File: src/rtl/calc_req_sequencer_if.sv
// calc_req_sequencer_if: request and result valid/ready bundles
// for one calc channel sequencer.
interface calc_req_sequencer_if #(
  parameter int TAG_W = 4
);
  logic             in_valid;
  logic             in_ready;
  logic [3:0]       in_cmd;
  logic [31:0]      in_op1;
  logic [31:0]      in_op2;
  logic [TAG_W-1:0] in_tag;
  logic             rsp_valid;
  logic             rsp_ready;
  logic [1:0]       rsp_resp;
  logic [31:0]      rsp_data;
  logic [TAG_W-1:0] rsp_tag;
  logic             rsp_timeout;

  modport master (
    output in_valid, in_cmd, in_op1, in_op2, in_tag, rsp_ready,
    input  in_ready, rsp_valid, rsp_resp, rsp_data, rsp_tag,
           rsp_timeout
  );

  modport slave (
    input  in_valid, in_cmd, in_op1, in_op2, in_tag, rsp_ready,
    output in_ready, rsp_valid, rsp_resp, rsp_data, rsp_tag,
           rsp_timeout
  );
endinterface

File: src/rtl/calc_req_sequencer.sv
// calc_req_sequencer: queues tagged requests, serialises them to one calc channel.
// Define CALC_REQ_TIMEOUT_EN to abandon WAIT after TIMEOUT_CYC cycles.
module calc_req_sequencer #(
  parameter int DEPTH       = 4,
  parameter int TAG_W       = 4,
  parameter int TIMEOUT_CYC = 10
) (
  input  logic                       c_clk,
  input  logic                       reset,
  calc_req_sequencer_if.slave        rq,
  output logic [3:0]                 req_cmd_out,
  output logic [31:0]                req_data_out,
  input  logic [1:0]                 calc_resp_in,
  input  logic [31:0]                calc_data_in,
  output logic                       stray_resp,
  output logic [$clog2(DEPTH+1)-1:0] fifo_count
);
  localparam int AW = $clog2(DEPTH);
  localparam int CW = $clog2(DEPTH + 1);
  localparam int EW = TAG_W + 4 + 64;

  typedef enum logic [2:0] {
    S_IDLE,
    S_OP1,
    S_OP2,
    S_WAIT,
    S_DONE
  } st_e;

  if (DEPTH < 2 || (DEPTH & (DEPTH - 1)) != 0 ||
      TIMEOUT_CYC < 1) begin : g_bad_cfg
    $error("calc_req_sequencer: bad parameters");
  end

  st_e              r_st;
  st_e              w_nxt;
  logic [EW-1:0]    r_mem [DEPTH];
  logic [AW-1:0]    r_wp;
  logic [AW-1:0]    r_rp;
  logic [CW-1:0]    r_cnt;
  logic [TAG_W-1:0] r_tag;
  logic [3:0]       r_cmd;
  logic [31:0]      r_op1;
  logic [31:0]      r_op2;
  logic [3:0]       r_req_cmd;
  logic [31:0]      r_req_data;
  logic             r_rsp_valid;
  logic [1:0]       r_resp;
  logic [31:0]      r_data;
  logic             r_to;
  logic             r_stray;

  logic             w_full;
  logic             w_push;
  logic             w_pop;
  logic             w_hs;
  logic             w_cap;
  logic             w_to;
  logic             w_tmo;
  logic [EW-1:0]    w_head;
  logic [3:0]       w_head_cmd;

  // entry layout {tag, cmd, op1, op2}
  assign w_head     = r_mem[r_rp];
  assign w_head_cmd = w_head[67:64];
  assign w_full     = (r_cnt == CW'(DEPTH));
  assign w_push     = rq.in_valid && rq.in_ready;
  assign w_pop      = (r_st == S_IDLE) && (r_cnt != '0);
  assign w_hs       = r_rsp_valid && rq.rsp_ready;

  assign rq.in_ready    = !reset && !w_full;
  assign rq.rsp_valid   = r_rsp_valid;
  assign rq.rsp_resp    = r_resp;
  assign rq.rsp_data    = r_data;
  assign rq.rsp_tag     = r_tag;
  assign rq.rsp_timeout = r_to;
  assign req_cmd_out    = r_req_cmd;
  assign req_data_out   = r_req_data;
  assign stray_resp     = r_stray;
  assign fifo_count     = r_cnt;

`ifdef CALC_REQ_TIMEOUT_EN
  localparam int TW = $clog2(TIMEOUT_CYC + 1);
  logic [TW-1:0] r_wcnt;

  always_ff @(posedge c_clk) begin
    if (reset) begin
      r_wcnt <= '0;
    end else if (r_st != S_WAIT) begin
      r_wcnt <= '0;
    end else begin
      r_wcnt <= r_wcnt + TW'(1);
    end
  end

  assign w_tmo = (r_st == S_WAIT) &&
                 (r_wcnt == TW'(TIMEOUT_CYC - 1));
`else
  assign w_tmo = 1'b0;
`endif

  always_ff @(posedge c_clk) begin
    if (w_push) begin
      r_mem[r_wp] <= {rq.in_tag, rq.in_cmd,
                      rq.in_op1, rq.in_op2};
    end
  end

  always_ff @(posedge c_clk) begin
    if (reset) begin
      r_wp  <= '0;
      r_rp  <= '0;
      r_cnt <= '0;
    end else begin
      if (w_push) r_wp <= r_wp + AW'(1);
      if (w_pop)  r_rp <= r_rp + AW'(1);
      r_cnt <= r_cnt + CW'(w_push) - CW'(w_pop);
    end
  end

  always_ff @(posedge c_clk) begin
    if (reset) begin
      r_st <= S_IDLE;
    end else begin
      r_st <= w_nxt;
    end
  end

  always_comb begin
    w_nxt = r_st;
    w_cap = 1'b0;
    w_to  = 1'b0;
    unique case (r_st)
      S_IDLE: begin
        if (w_pop) begin
          w_nxt = (w_head_cmd == 4'd0) ? S_DONE : S_OP1;
        end
      end
      S_OP1: w_nxt = S_OP2;
      S_OP2: w_nxt = S_WAIT;
      // a response on the timeout cycle takes priority
      S_WAIT: begin
        if (calc_resp_in != 2'd0) begin
          w_cap = 1'b1;
          w_nxt = S_DONE;
        end else if (w_tmo) begin
          w_to  = 1'b1;
          w_nxt = S_DONE;
        end
      end
      S_DONE: begin
        if (w_hs) w_nxt = S_IDLE;
      end
      default: w_nxt = S_IDLE;
    endcase
  end

  always_ff @(posedge c_clk) begin
    if (reset) begin
      r_tag       <= '0;
      r_cmd       <= '0;
      r_op1       <= '0;
      r_op2       <= '0;
      r_req_cmd   <= '0;
      r_req_data  <= '0;
      r_rsp_valid <= 1'b0;
      r_resp      <= '0;
      r_data      <= '0;
      r_to        <= 1'b0;
      r_stray     <= 1'b0;
    end else begin
      if (w_pop) begin
        {r_tag, r_cmd, r_op1, r_op2} <= w_head;
        r_resp <= '0;
        r_data <= '0;
        r_to   <= 1'b0;
      end
      if (w_cap) begin
        r_resp <= calc_resp_in;
        r_data <= calc_data_in;
      end
      if (w_to) r_to <= 1'b1;
      unique case (1'b1)
        (r_st == S_OP1): begin
          r_req_cmd  <= r_cmd;
          r_req_data <= r_op1;
        end
        (r_st == S_OP2): begin
          r_req_cmd  <= 4'd0;
          r_req_data <= r_op2;
        end
        default: begin
          r_req_cmd  <= 4'd0;
          r_req_data <= 32'd0;
        end
      endcase
      r_rsp_valid <= (r_st == S_DONE) && !w_hs;
      if (r_st != S_WAIT && calc_resp_in != 2'd0) begin
        r_stray <= 1'b1;
      end
    end
  end
endmodule
File: src/flat_wrapper.sv
// flat-port wrapper written by rule: the top's interface ports become plain ports
module calc_req_sequencer_flat 
#(
  parameter int DEPTH       = 4,
  parameter int TAG_W       = 4,
  parameter int TIMEOUT_CYC = 10
)
  (c_clk, reset, req_cmd_out, req_data_out, calc_resp_in, calc_data_in, stray_resp, fifo_count, rq_in_valid, rq_in_cmd, rq_in_op1, rq_in_op2, rq_in_tag, rq_rsp_ready, rq_in_ready, rq_rsp_valid, rq_rsp_resp, rq_rsp_data, rq_rsp_tag, rq_rsp_timeout);
  calc_req_sequencer_if #(.TAG_W(TAG_W)) rq_i ();
  input  logic c_clk;
  input  logic reset;
  output logic [3:0] req_cmd_out;
  output logic [31:0] req_data_out;
  input  logic [1:0] calc_resp_in;
  input  logic [31:0] calc_data_in;
  output logic stray_resp;
  output logic [$clog2(DEPTH+1)-1:0] fifo_count;
  input wire logic [$bits(rq_i.in_valid)-1:0] rq_in_valid;
  input wire logic [$bits(rq_i.in_cmd)-1:0] rq_in_cmd;
  input wire logic [$bits(rq_i.in_op1)-1:0] rq_in_op1;
  input wire logic [$bits(rq_i.in_op2)-1:0] rq_in_op2;
  input wire logic [$bits(rq_i.in_tag)-1:0] rq_in_tag;
  input wire logic [$bits(rq_i.rsp_ready)-1:0] rq_rsp_ready;
  output wire logic [$bits(rq_i.in_ready)-1:0] rq_in_ready;
  output wire logic [$bits(rq_i.rsp_valid)-1:0] rq_rsp_valid;
  output wire logic [$bits(rq_i.rsp_resp)-1:0] rq_rsp_resp;
  output wire logic [$bits(rq_i.rsp_data)-1:0] rq_rsp_data;
  output wire logic [$bits(rq_i.rsp_tag)-1:0] rq_rsp_tag;
  output wire logic [$bits(rq_i.rsp_timeout)-1:0] rq_rsp_timeout;
  assign rq_i.in_valid = rq_in_valid;
  assign rq_i.in_cmd = rq_in_cmd;
  assign rq_i.in_op1 = rq_in_op1;
  assign rq_i.in_op2 = rq_in_op2;
  assign rq_i.in_tag = rq_in_tag;
  assign rq_i.rsp_ready = rq_rsp_ready;
  assign rq_in_ready = rq_i.in_ready;
  assign rq_rsp_valid = rq_i.rsp_valid;
  assign rq_rsp_resp = rq_i.rsp_resp;
  assign rq_rsp_data = rq_i.rsp_data;
  assign rq_rsp_tag = rq_i.rsp_tag;
  assign rq_rsp_timeout = rq_i.rsp_timeout;
  calc_req_sequencer #(.DEPTH(DEPTH), .TAG_W(TAG_W), .TIMEOUT_CYC(TIMEOUT_CYC)) u_core (.c_clk(c_clk), .reset(reset), .rq(rq_i), .req_cmd_out(req_cmd_out), .req_data_out(req_data_out), .calc_resp_in(calc_resp_in), .calc_data_in(calc_data_in), .stray_resp(stray_resp), .fifo_count(fifo_count));
endmodule
File: config.mk
export PLATFORM = ihp-sg13g2
export DESIGN_NAME = calc_req_sequencer_flat
export DESIGN_NICKNAME = d
export VERILOG_FILES = /design/src/rtl/calc_req_sequencer_if.sv /design/src/rtl/calc_req_sequencer.sv /design/src/flat_wrapper.sv
export SDC_FILE = /design/constraint.sdc
export NUM_CORES = 1
export LEC_CHECK = 0
export ABC_AREA = 1
export BUFFER_PORTS_ARGS = -buffer_cell sg13g2_buf_2
export CORE_MARGIN = 22
export CORE_UTILIZATION = 57
export DETAILED_ROUTE_END_ITERATION = 10
export PLACE_DENSITY = 0.85
export SLEW_MARGIN = 30
export SYNTH_ARGS = -nofsm -noshare
export SYNTH_HDL_FRONTEND = slang
export SYNTH_SLANG_ARGS = --single-unit
File: constraint.sdc
create_clock -name c_clk -period 2.9 [get_ports c_clk]
set_clock_uncertainty 0.2 [all_clocks]
set_input_delay 0.29 -clock c_clk [delete_from_list [all_inputs] [get_ports c_clk]]
set_output_delay 0.29 -clock c_clk [all_outputs]
set_load 0.03 [all_outputs]
==> flow_metrics.env, run 1 <==
export IMPL_status="finished, final reports clean"
export IMPL_post_drt_via_cell_ratio=5.836
export IMPL_dieWidth_um=294.7
export IMPL_cap_violations=0
export IMPL_dp_hpwl_um=55530
export IMPL_synth_area_per_cell_um2=18.08
export IMPL_synth_most_common_cell="dfrbpq_1"
export IMPL_drt_total_wl_um=75880
export IMPL_critPathMaxStageDelay_ps=640
export IMPL_synth_ff_type="dfrbpq_1"
export IMPL_fp_dieH_um=294.7
export IMPL_seqPwrFrac=0.565
export IMPL_core_region_area_um2=62510
export IMPL_cp_num_buf_inv=3
export IMPL_critPathKind="register to register"
export IMPL_nNetsFinal=2928
export IMPL_drv_slew=0
export IMPL_cts_root_buf="buf_8"
export IMPL_pin_count=191
export IMPL_fanout_violations=0
export IMPL_h_tree_depth=3
export IMPL_grt_max_degree=9
export IMPL_comb_power_share=0.207
export IMPL_cellPowerDensity_nw_per_um2=465.5
export IMPL_setup_ws_ps=709.0
export IMPL_antenna_found_initial=0
export IMPL_cts_made_buffers=65
export IMPL_ys_warn_count=1
export IMPL_regArea_um2=21750
export IMPL_first_pass_iters=5
export IMPL_synthCells=1982
export IMPL_vias=16440
export IMPL_synth_top_area_share=0.6072
export IMPL_power_switching_mw=5.056
export IMPL_crit_fanout=8
export IMPL_max_freq_mhz=456.4
export IMPL_synth_cell_types=33
export IMPL_period_minus_slack_ps=2191
export IMPL_drive_above_1_share=0.09869
export IMPL_postCtsSetupRepairBufs=0
export IMPL_grt_pass1_wl_um=115100
export IMPL_irDropWorstVdd_v=0.01393
export IMPL_grt_use_total=0.1120
export IMPL_drtIter0Drc=1016
export IMPL_tightest_slew_ps=824.6
export IMPL_fin_tns_setup_ps=0
export IMPL_yosysTopAreaCell="dfrbpq_1"
export IMPL_netSwitchingFraction=0.2443
export IMPL_p_leak_nw=1452
export IMPL_hp_class="input pin to register"
export IMPL_num_tap_cells=0
export IMPL_critical_path_endpoint_type="register"
export IMPL_grt_overflow=0
export IMPL_clockBufferDepth=3
export IMPL_start_util=0.5731
export IMPL_yosys_top_cells_area="dfrbpq_1 (61%), o21ai_1 (7.5%), a21oi_1 (5.6%)"
export IMPL_fillers=2609
export IMPL_diodes=0
export IMPL_crit_arrival_ps=2190
export IMPL_p_int_mw=15.64
export IMPL_start_kind="register"
export IMPL_min_period_over_period=0.7555
export IMPL_cp_required_ps=2900
export IMPL_ant_nets=0
export IMPL_place_port_buffers=189
export IMPL_crit_family="simple AND/OR/NAND/NOR gates"
export IMPL_relSlewSlack=0.6711
export IMPL_ys_seq_elements=444
export IMPL_rows=66
export IMPL_power_frac_clock=0.229
export IMPL_synthTopCellsByCount="dfrbpq_1 (444), o21ai_1 (296), nand2_1 (241)"
export IMPL_grt_pass1_vias=16410
export IMPL_gp_congestion=0.5208
export IMPL_hold_viol_final=0
export IMPL_crit_chain="inv_1 -> nor3_1 -> o21ai_1 -> buf_1 -> buf_1 -> nor2_1"
export IMPL_areaGrowthSynthToFinish_pct=24.10
export IMPL_metal3WireLength_um=32550
export IMPL_synth_cell_area_um2=35830
export IMPL_clkTransAtPathRegs_ps=30
export IMPL_cp_slowest_cell="nor3_1"
export IMPL_drt_metal2_wl_um=39310
export IMPL_routedWlPerCell_um=26.94
export IMPL_multi_input_area_um2=11300
export IMPL_ys_seq_area_frac=0.6072
export IMPL_path_common_cell="buf_1"
export IMPL_worstSkewPairLatency_ps=330
export IMPL_grt_setup_unrepaired="false"
export IMPL_place_ws_ps=770.1
export IMPL_drc=0
export IMPL_route_metal4_wl_um=3966
export IMPL_cts_tree="built"
export IMPL_setup_viol=0
export IMPL_clkSinkCount=444
export IMPL_die_area_um2=86850
## metrics by stage
step                      cells  instance area (µm²)  power (mW)  utilization  hold WS, ps
after floorplan            2425                39040       14.64            -        58.49
after global placement     2674                40440       15.55       0.6470        66.88
after detailed placement   2674                40440       15.81       0.6470        68.89
after CTS                  2816                44450       20.60       0.7110       0.3231
after global routing       2817                44460       21.47       0.7113       0.9158
final                      2817                44460       20.70       0.7113        26.33
## power by group through the flow
stage,Sequential (mW),Combinational (mW),Clock [mW]
after floorplan,11.5,3.13,0
after global placement,11.7,3.89,0
after detailed placement,11.7,4.08,0
after CTS,11.7,4.21,4.72
after global routing,11.8,4.73,4.94
final,11.7,4.28,4.74
## cell type report
class                   count  area share
flip-flops and latches    444      0.4892
multi-input cells        1221      0.2542
repair buffers            480      0.1019
inverters                 161     0.01991
clock inverters             1   0.0002448
tie cells                 445     0.07264
clock buffers              65     0.06191
## metal layers
metal	vias up	GRT usage	share of wire
Metal5	-	0	0.00074
Metal2	7567	0.2832	0.52
Metal1	8241	-	-
Metal4	6	0.006564	0.052
Metal3	626	0.1708	0.43
## tightest hold or removal path, delay by kind of cell
kind / cells / cell delay [ps]
compound gates: 1 / 70
buf+inv: 2 / 150
## layout by cell type (no fill, tap or decap), drive strengths merged
cell,n
buf,468
dfrbpq,444
tiehi,444
o21ai,296
nand2,247
a21oi,225
inv,162
nor2,149
a22oi,132
dlygate4sd3,77
nand2b,69
mux2,68
nand3,11
nor2b,8
nor3,7
nand4,2
and3,2
and2,1
a21o,1
or2,1
xnor2,1
xor2,1
tielo,1
## cell families after synthesis
logic type | Yosys count | synth area share
buffers and inverters | 315 | 0.07709
and+or+nand+nor | 497 | 0.1075
AOI/OAI and AO/OA | 654 | 0.1726
DFF | 444 | 0.6072
xor gates and xnor gates | 2 | 0.0008104
other | 2 | 0.0004052
muxes | 68 | 0.03444
## state kept, by name, indices dropped and copies added, names as in the netlist, named ones only
register             cells
u_core.rq.rsp_data      32
u_core.rq.rsp_resp       2
u_core.req_cmd_out       4
u_core.stray_resp        1
u_core.r_cmd             4
u_core.r_wp              2
u_core.rq.rsp_tag        4
u_core.r_mem           288
u_core.r_st              3
u_core.r_rp              2
u_core.fifo_count        3
u_core.r_op2            32
u_core.req_data_out     32
u_core.r_op1            32
u_core.rq.rsp_valid      1
## path summary, 6_finish.rpt
kind              depth (start not counted)                endpoint            start  slack, ps
setup reg to reg                          6  u_core.req_data_out[8]   u_core.r_st[1]        710
setup / recovery                          6  u_core.req_data_out[8]   u_core.r_st[1]        710
hold reg to reg                           1   u_core.req_cmd_out[3]  u_core.r_cmd[3]         70
hold / removal                            3     u_core.r_mem[1][36]     rq_in_op1[4]         30
## repair_timing
action	4_1_cts	5_1_grt
resized for setup	0	0
endpoints found under the hold margin	149	2
hold buffers	76	1
(Power assumes the default switching activity.)
==> run 2, diff against run 1 <==
==> constraint.sdc (replaced) <==
create_clock -name c_clk -period 2.12 [get_ports c_clk]
set_clock_uncertainty 0.2 [all_clocks]
set_input_delay 0.212 -clock c_clk [delete_from_list [all_inputs] [get_ports c_clk]]
set_output_delay 0.212 -clock c_clk [all_outputs]
set_load 0.03 [all_outputs]
==> run 2 against run 1 <==
  * Non-clock buffer count grew 71
  * Total power grew 37%
  * Critical endpoint is now u_core.rq.rsp_data[14]
  * First-iteration DRC count shrank 1.3%
  * Highest routed layer unchanged
==> flow_metrics.env, run 2 (same netlist as run 1, synthesis figures left out) <==
export IMPL_fin_tns_setup_ps=0
export IMPL_largest_reg_flops=288
export IMPL_metal3WireLength_um=33290
export IMPL_hp_class="input pin to register"
export IMPL_areaGrowthSynthToFinish_pct=26.67
export IMPL_drc=0
export IMPL_critical_path_endpoint_type="register"
export IMPL_nNetsFinal=2999
export IMPL_fillers=2558
export IMPL_drv_slew=0
export IMPL_relSlewSlack=0.8521
export IMPL_route_metal4_wl_um=3745
export IMPL_crit_chain="inv_1 -> nand3_1 -> inv_2 -> nand2_1 -> nand2_2 -> nor2_2 -> buf_1 -> a22oi_1 -> nor2_1 -> dlygate4sd3_1"
export IMPL_drive_above_1_share=0.1004
export IMPL_max_freq_mhz=522.8
export IMPL_final_cell_mix="dfrbpq_1 (444), tiehi (444), o21ai_1 (296), nand2_1 (241), buf_1 (232)"
export IMPL_final_core_util=0.7260
export IMPL_vias=16920
export IMPL_cts_root_buf="buf_8"
export IMPL_tightest_slew_ps=370.7
export IMPL_dieWidth_um=294.7
export IMPL_p_leak_nw=1417
export IMPL_reg2reg_slack_ps=210
export IMPL_grt_pass1_wl_um=120300
export IMPL_grt_overflow=0
export IMPL_cts_resized=0
export IMPL_place_port_buffers=189
export IMPL_fanout_violations=0
export IMPL_period_minus_slack_ps=1913
export IMPL_crit_fanout=8
export IMPL_grt_pass1_vias=16900
export IMPL_cts_tree="built"
export IMPL_start_kind="register"
export IMPL_cts_made_buffers=65
export IMPL_dp_hpwl_um=56030
export IMPL_cp_num_buf_inv=4
export IMPL_status="finished, final reports clean"
export IMPL_crit_family="buffers and inverters"
export IMPL_drt_total_wl_um=78940
export IMPL_grt_use_total=0.1170
export IMPL_clockBufferDepth=3
export IMPL_cp_slowest_cell="dlygate4sd3_1"
export IMPL_cellPowerDensity_nw_per_um2=626.6
export IMPL_grt_setup_unrepaired="false"
export IMPL_pin_count=191
export IMPL_first_pass_iters=7
export IMPL_num_tap_cells=0
export IMPL_die_area_um2=86850
export IMPL_clkSinkCount=444
export IMPL_hold_viol_final=0
export IMPL_critPathKind="register to register"
export IMPL_hold_ws_ps=42.74
export IMPL_diodes=0
export IMPL_cap_violations=0
export IMPL_h_tree_depth=3
export IMPL_core_region_area_um2=62510
export IMPL_gp_congestion=0.5144
export IMPL_rows=66
export IMPL_setup_viol=0
export IMPL_cp_required_ps=2140
export IMPL_ant_nets=0
export IMPL_start_util=0.5731
export IMPL_fp_dieH_um=294.7
export IMPL_crit_arrival_ps=1940
export IMPL_irDropWorstVdd_v=0.02355
export IMPL_grt_max_degree=9
export IMPL_min_period_over_period=0.9023
export IMPL_worstSkewPairLatency_ps=340
export IMPL_drt_metal2_wl_um=41860
export IMPL_critPathMaxStageDelay_ps=400
export IMPL_regMostFlops="u_core.r_mem"
export IMPL_drtIter0Drc=1003
export IMPL_clkTransAtPathRegs_ps=30
export IMPL_stdcell_count=2888
export IMPL_dp_cells=2708
export IMPL_antenna_found_initial=0
export IMPL_routedWlPerCell_um=27.33
export IMPL_post_drt_via_cell_ratio=5.860
-- run 2: cell type report --
type / count / area [µm²] / area share
clock buffers: 65 / 2752 / 0.06065
multi-input cells: 1221 / 11300 / 0.2490
inverters: 161 / 885.4 / 0.01951
repair buffers: 551 / 5452 / 0.1201
tie cells: 445 / 3230 / 0.07117
flip-flops and latches: 444 / 21750 / 0.4793
clock inverters: 1 / 10.89 / 0.0002399
-- run 2: final timing paths --
check                        from                      to  depth (start not counted)
hold / removal              reset        u_core.r_op2[28]                          4
hold reg to reg   u_core.r_cmd[3]   u_core.req_cmd_out[3]                          1
setup reg to reg   u_core.r_st[2]  u_core.rq.rsp_data[14]                         10
setup / recovery   u_core.r_st[2]  u_core.rq.rsp_data[14]                         10
-- run 2: what timing repair did --
item,CTS,global route
setup buffers,0,0
setup endpoints to repair,0,0
hold buffers,114,0
endpoints found under the hold margin,325,0
-- run 2: stage by stage --
stage / setup WS (ps) / cell area [µm²] / power (mW)
after floorplan: 620.3 / 39040 / 20.03
after global placement: 403.5 / 40760 / 21.25
after detailed placement: 307.8 / 40760 / 21.60
after CTS: 254.7 / 45380 / 28.24
after global routing: 88.87 / 45380 / 29.50
final: 207.1 / 45380 / 28.43
-- run 2: per-layer routing --
layer | global-route usage | vias up | share of wire
Metal5 | 0 | - | 0.00057
Metal2 | 0.3019 | 7932 | 0.53
Metal4 | 0.005011 | 8 | 0.047
Metal3 | 0.1752 | 592 | 0.42
Metal1 | - | 8392 | -
-- run 2: worst register-to-register path, stage delays in order (launching register included) --
cell	delay (ps)
dfrbpq_1	230
inv_1	50
nand3_1	70
inv_2	60
nand2_1	70
nand2_2	120
nor2_2	170
buf_1	210
a22oi_1	110
nor2_1	100
dlygate4sd3_1	400
-- run 2: power by group --
part | internal, mW | switching, mW
clock | 4.13 | 2.37
combinational | 2.38 | 3.56
sequential | 15.0 | 1.02
total | 21.5 | 6.94
==> run 3, diff against run 2 <==
--- a/config.mk
+++ b/config.mk
@@ -5,7 +5,6 @@
 export SDC_FILE = /design/constraint.sdc
 export NUM_CORES = 1
 export LEC_CHECK = 0
-export ABC_AREA = 1
 export BUFFER_PORTS_ARGS = -buffer_cell sg13g2_buf_2
 export CORE_MARGIN = 22
 export CORE_UTILIZATION = 57
==> run 3 against run 2 <==
  * Critical path type unchanged
  * Sequential share of layout area rose by 0.78 points
  * Die area fell by 0.64%
  * Sequential cell count did not move
  * Non-clock buffer count fell by 77
  * Global-route usage fell by 1.4 points
  * Via count fell by 22%
  * Register-to-register slack got worse by 150 ps
  * Worst setup slack got worse by 150 ps
  * Total power fell by 17%
==> flow_metrics.env, run 3 <==
export IMPL_ys_seq_elements=444
export IMPL_gp_congestion=0.5607
export IMPL_reg2regPathDepth=9
export IMPL_synth_xor_area_frac=0.0008164
export IMPL_routedWlPerCell_um=31.26
export IMPL_fillers=2324
export IMPL_stdcell_count=2249
export IMPL_cellPowerDensity_nw_per_um2=526.8
export IMPL_irDropWorstVdd_v=0.01458
export IMPL_comb_power_share=0.138
export IMPL_cts_tree="built"
export IMPL_die_area_um2=86300
export IMPL_power_switching_mw=4.305
export IMPL_synth_cell_area_um2=35560
export IMPL_status="finished, final reports clean"
export IMPL_hp_class="input pin to register"
export IMPL_seqPwrFrac=0.589
export IMPL_crit_family="buffers and inverters"
export IMPL_grt_pass1_wl_um=102900
export IMPL_cp_slowest_cell="dlygate4sd3_1"
export IMPL_p_leak_nw=1410
export IMPL_r2r_start="u_core.r_st[1]"
export IMPL_nNetsFinal=2360
export IMPL_drive_above_1_share=0.1365
export IMPL_worstHoldStart="rq_rsp_ready"
export IMPL_reg2reg_slack_ps=60
export IMPL_yosys_area_share_simple=0.06659
export IMPL_ys_warn_count=1
export IMPL_whs_path_depth=4
export IMPL_cap_violations=0
export IMPL_final_cell_mix="dfrbpq_1 (444), tiehi (444), mux2_1 (288), buf_2 (219), nand2_1 (179)"
export IMPL_regMostFlops="u_core.r_mem"
export IMPL_antenna_found_initial=1
export IMPL_synth_area_per_cell_um2=25.86
export IMPL_synth_comb_area_leader="multiplexers"
export IMPL_synthMuxAreaShare=0.2241
export IMPL_drv_slew=0
export IMPL_p_int_mw=19.22
export IMPL_grt_overflow=0
export IMPL_h_tree_depth=3
export IMPL_synthTopCellsByCount="dfrbpq_1 (444), mux2_1 (288), nand2_1 (179)"
export IMPL_diodes=0
export IMPL_yosys_top_cells_area="dfrbpq_1 (61%), mux2_1 (15%), mux4_1 (7.7%)"
export IMPL_critical_path_endpoint_type="register"
export IMPL_cp_num_buf_inv=5
export IMPL_vias=13270
export IMPL_clockBufferDepth=3
export IMPL_relSlewSlack=0.8022
export IMPL_fin_tns_setup_ps=0
export IMPL_dieWidth_um=293.8
export IMPL_first_pass_iters=5
export IMPL_synth_cell_types=35
export IMPL_tightest_slew_ps=495.9
export IMPL_cp_required_ps=2110
export IMPL_post_drt_via_cell_ratio=5.898
export IMPL_pin_count=191
export IMPL_yosysTopAreaCell="dfrbpq_1"
export IMPL_clkSinkCount=444
export IMPL_ant_nets=0
export IMPL_cts_made_buffers=65
export IMPL_crit_arrival_ps=2060
export IMPL_finalPower_mw=23.52
export IMPL_core_region_area_um2=61330
export IMPL_r2r_end="u_core.rq.rsp_data[13]"
export IMPL_synth_most_common_cell="dfrbpq_1"
export IMPL_max_freq_mhz=485.3
export IMPL_cts_root_buf="buf_8"
export IMPL_grt_pass1_vias=13600
export IMPL_power_frac_clock=0.273
export IMPL_grt_use_total=0.1031
export IMPL_ys_seq_area_frac=0.6117
export IMPL_drt_total_wl_um=70290
export IMPL_largest_reg_flops=288
export IMPL_dp_hpwl_um=49730
export IMPL_synth_ff_type="dfrbpq_1"
export IMPL_place_port_buffers=189
export IMPL_areaGrowthSynthToFinish_pct=25.57
export IMPL_synth_compound_area_frac=0.04125
export IMPL_grt_max_degree=9
export IMPL_min_to="u_core.rq.rsp_valid"
export IMPL_crit_chain="buf_2 -> nand3b_1 -> buf_1 -> or2_1 -> buf_1 -> buf_1 -> nand3_1 -> a21oi_1 -> dlygate4sd3_1"
export IMPL_start_util=0.5798
export IMPL_rows=65
export IMPL_netSwitchingFraction=0.1830
export IMPL_setup_viol=0
export IMPL_worstSkewPairLatency_ps=330
export IMPL_fp_dieH_um=293.8
export IMPL_num_tap_cells=0
export IMPL_start_kind="register"
export IMPL_hold_ws_ps=51.09
export IMPL_critPathMaxStageDelay_ps=460
export IMPL_hold_viol_final=0
export IMPL_crit_fanout=8
export IMPL_drtIter0Drc=716
export IMPL_synth_top_area_share=0.6117
export IMPL_fanout_violations=0
export IMPL_period_minus_slack_ps=2061
export IMPL_critPathKind="register to register"
export IMPL_clkTransAtPathRegs_ps=30
export IMPL_path_common_cell="buf_1"
export IMPL_synthCells=1375
export IMPL_min_period_over_period=0.9720
export IMPL_dp_cells=2064
export IMPL_drc=0
run 3: cells by family after synthesis:
| family | count (synthesis) |
|---|---|
| AO/OA/AOI/OAI | 153 |
| XOR/XNOR | 2 |
| buffers and inverters | 117 |
| flip-flops | 444 |
| multiplexers | 360 |
| other | 2 |
| AND/OR/NAND/NOR | 297 |
run 3: worst max path at each step:
stage | start | to | slack (ps) | depth (start not counted)
6_report | u_core.r_st[1] | u_core.rq.rsp_data[13] | 60 | 9
5_1_grt | u_core.r_st[2] | u_core.rq.rsp_data[13] | -50 | 7
4_1_cts | u_core.r_st[2] | u_core.rq.rsp_data[23] | 30 | 7
3_5_place_dp | reset | u_core.r_mem[0][25] | 180 | 8
3_3_place_gp | reset | u_core.r_mem[3][10] | 310 | 7
2_1_floorplan | u_core.fifo_count[1] | u_core.r_mem[1][10] | 730 | 7
run 3: cell type report:
cell class,count,area [µm²],share of cell area
flip-flops and latches,444,21750,0.4871
multi-input cells,812,11840,0.2652
repair buffers,474,5024,0.1125
tie cells,445,3230,0.07233
clock buffers,65,2752,0.06164
inverters,8,43.55,0.0009752
clock inverters,1,10.89,0.0002438
run 3: through the flow:
| stage | instance area, µm² | util | setup slack, ps |
|---|---|---|---|
| global placement | 39950 | 0.6515 | 308.7 |
| CTS | 44610 | 0.7274 | 32.91 |
| floorplan | 38770 | - | 732.8 |
| finish | 44650 | 0.7281 | 59.37 |
| detailed placement | 39970 | 0.6517 | 177.9 |
| global route | 44650 | 0.7281 | -49.10 |
run 3: power groups by stage:
stage                     clock network (mW)  logic (mW)  registers (mW)
after floorplan                            0        2.38            13.7
after global placement                     0        2.91            13.9
after detailed placement                   0        2.99            13.9
after CTS                               6.45        3.16            13.9
after global routing                    6.72        3.47            14.0
final                                   6.43        3.24            13.9
run 3: per-layer routing:
layer	routed length [µm]	global-route usage	part of all wire	vias to the layer above
Metal1	-	-	-	6657
Metal5	13	0	0.00018	-
Metal2	39900	0.2798	0.57	6207
Metal3	27680	0.1446	0.39	396
Metal4	2704	0.003123	0.038	5
run 3: worst min-delay path, stage by stage:
cell	delay, ps
buf_2	50
nand2_1	110
nand3_1	90
nor2_1	70
run 3: repair_timing:
action	in CTS	in global routing
hold buffers	115	0
hold endpoints to repair	330	0
gates resized for setup	0	8
setup endpoints to repair	0	7
setup buffers	0	4
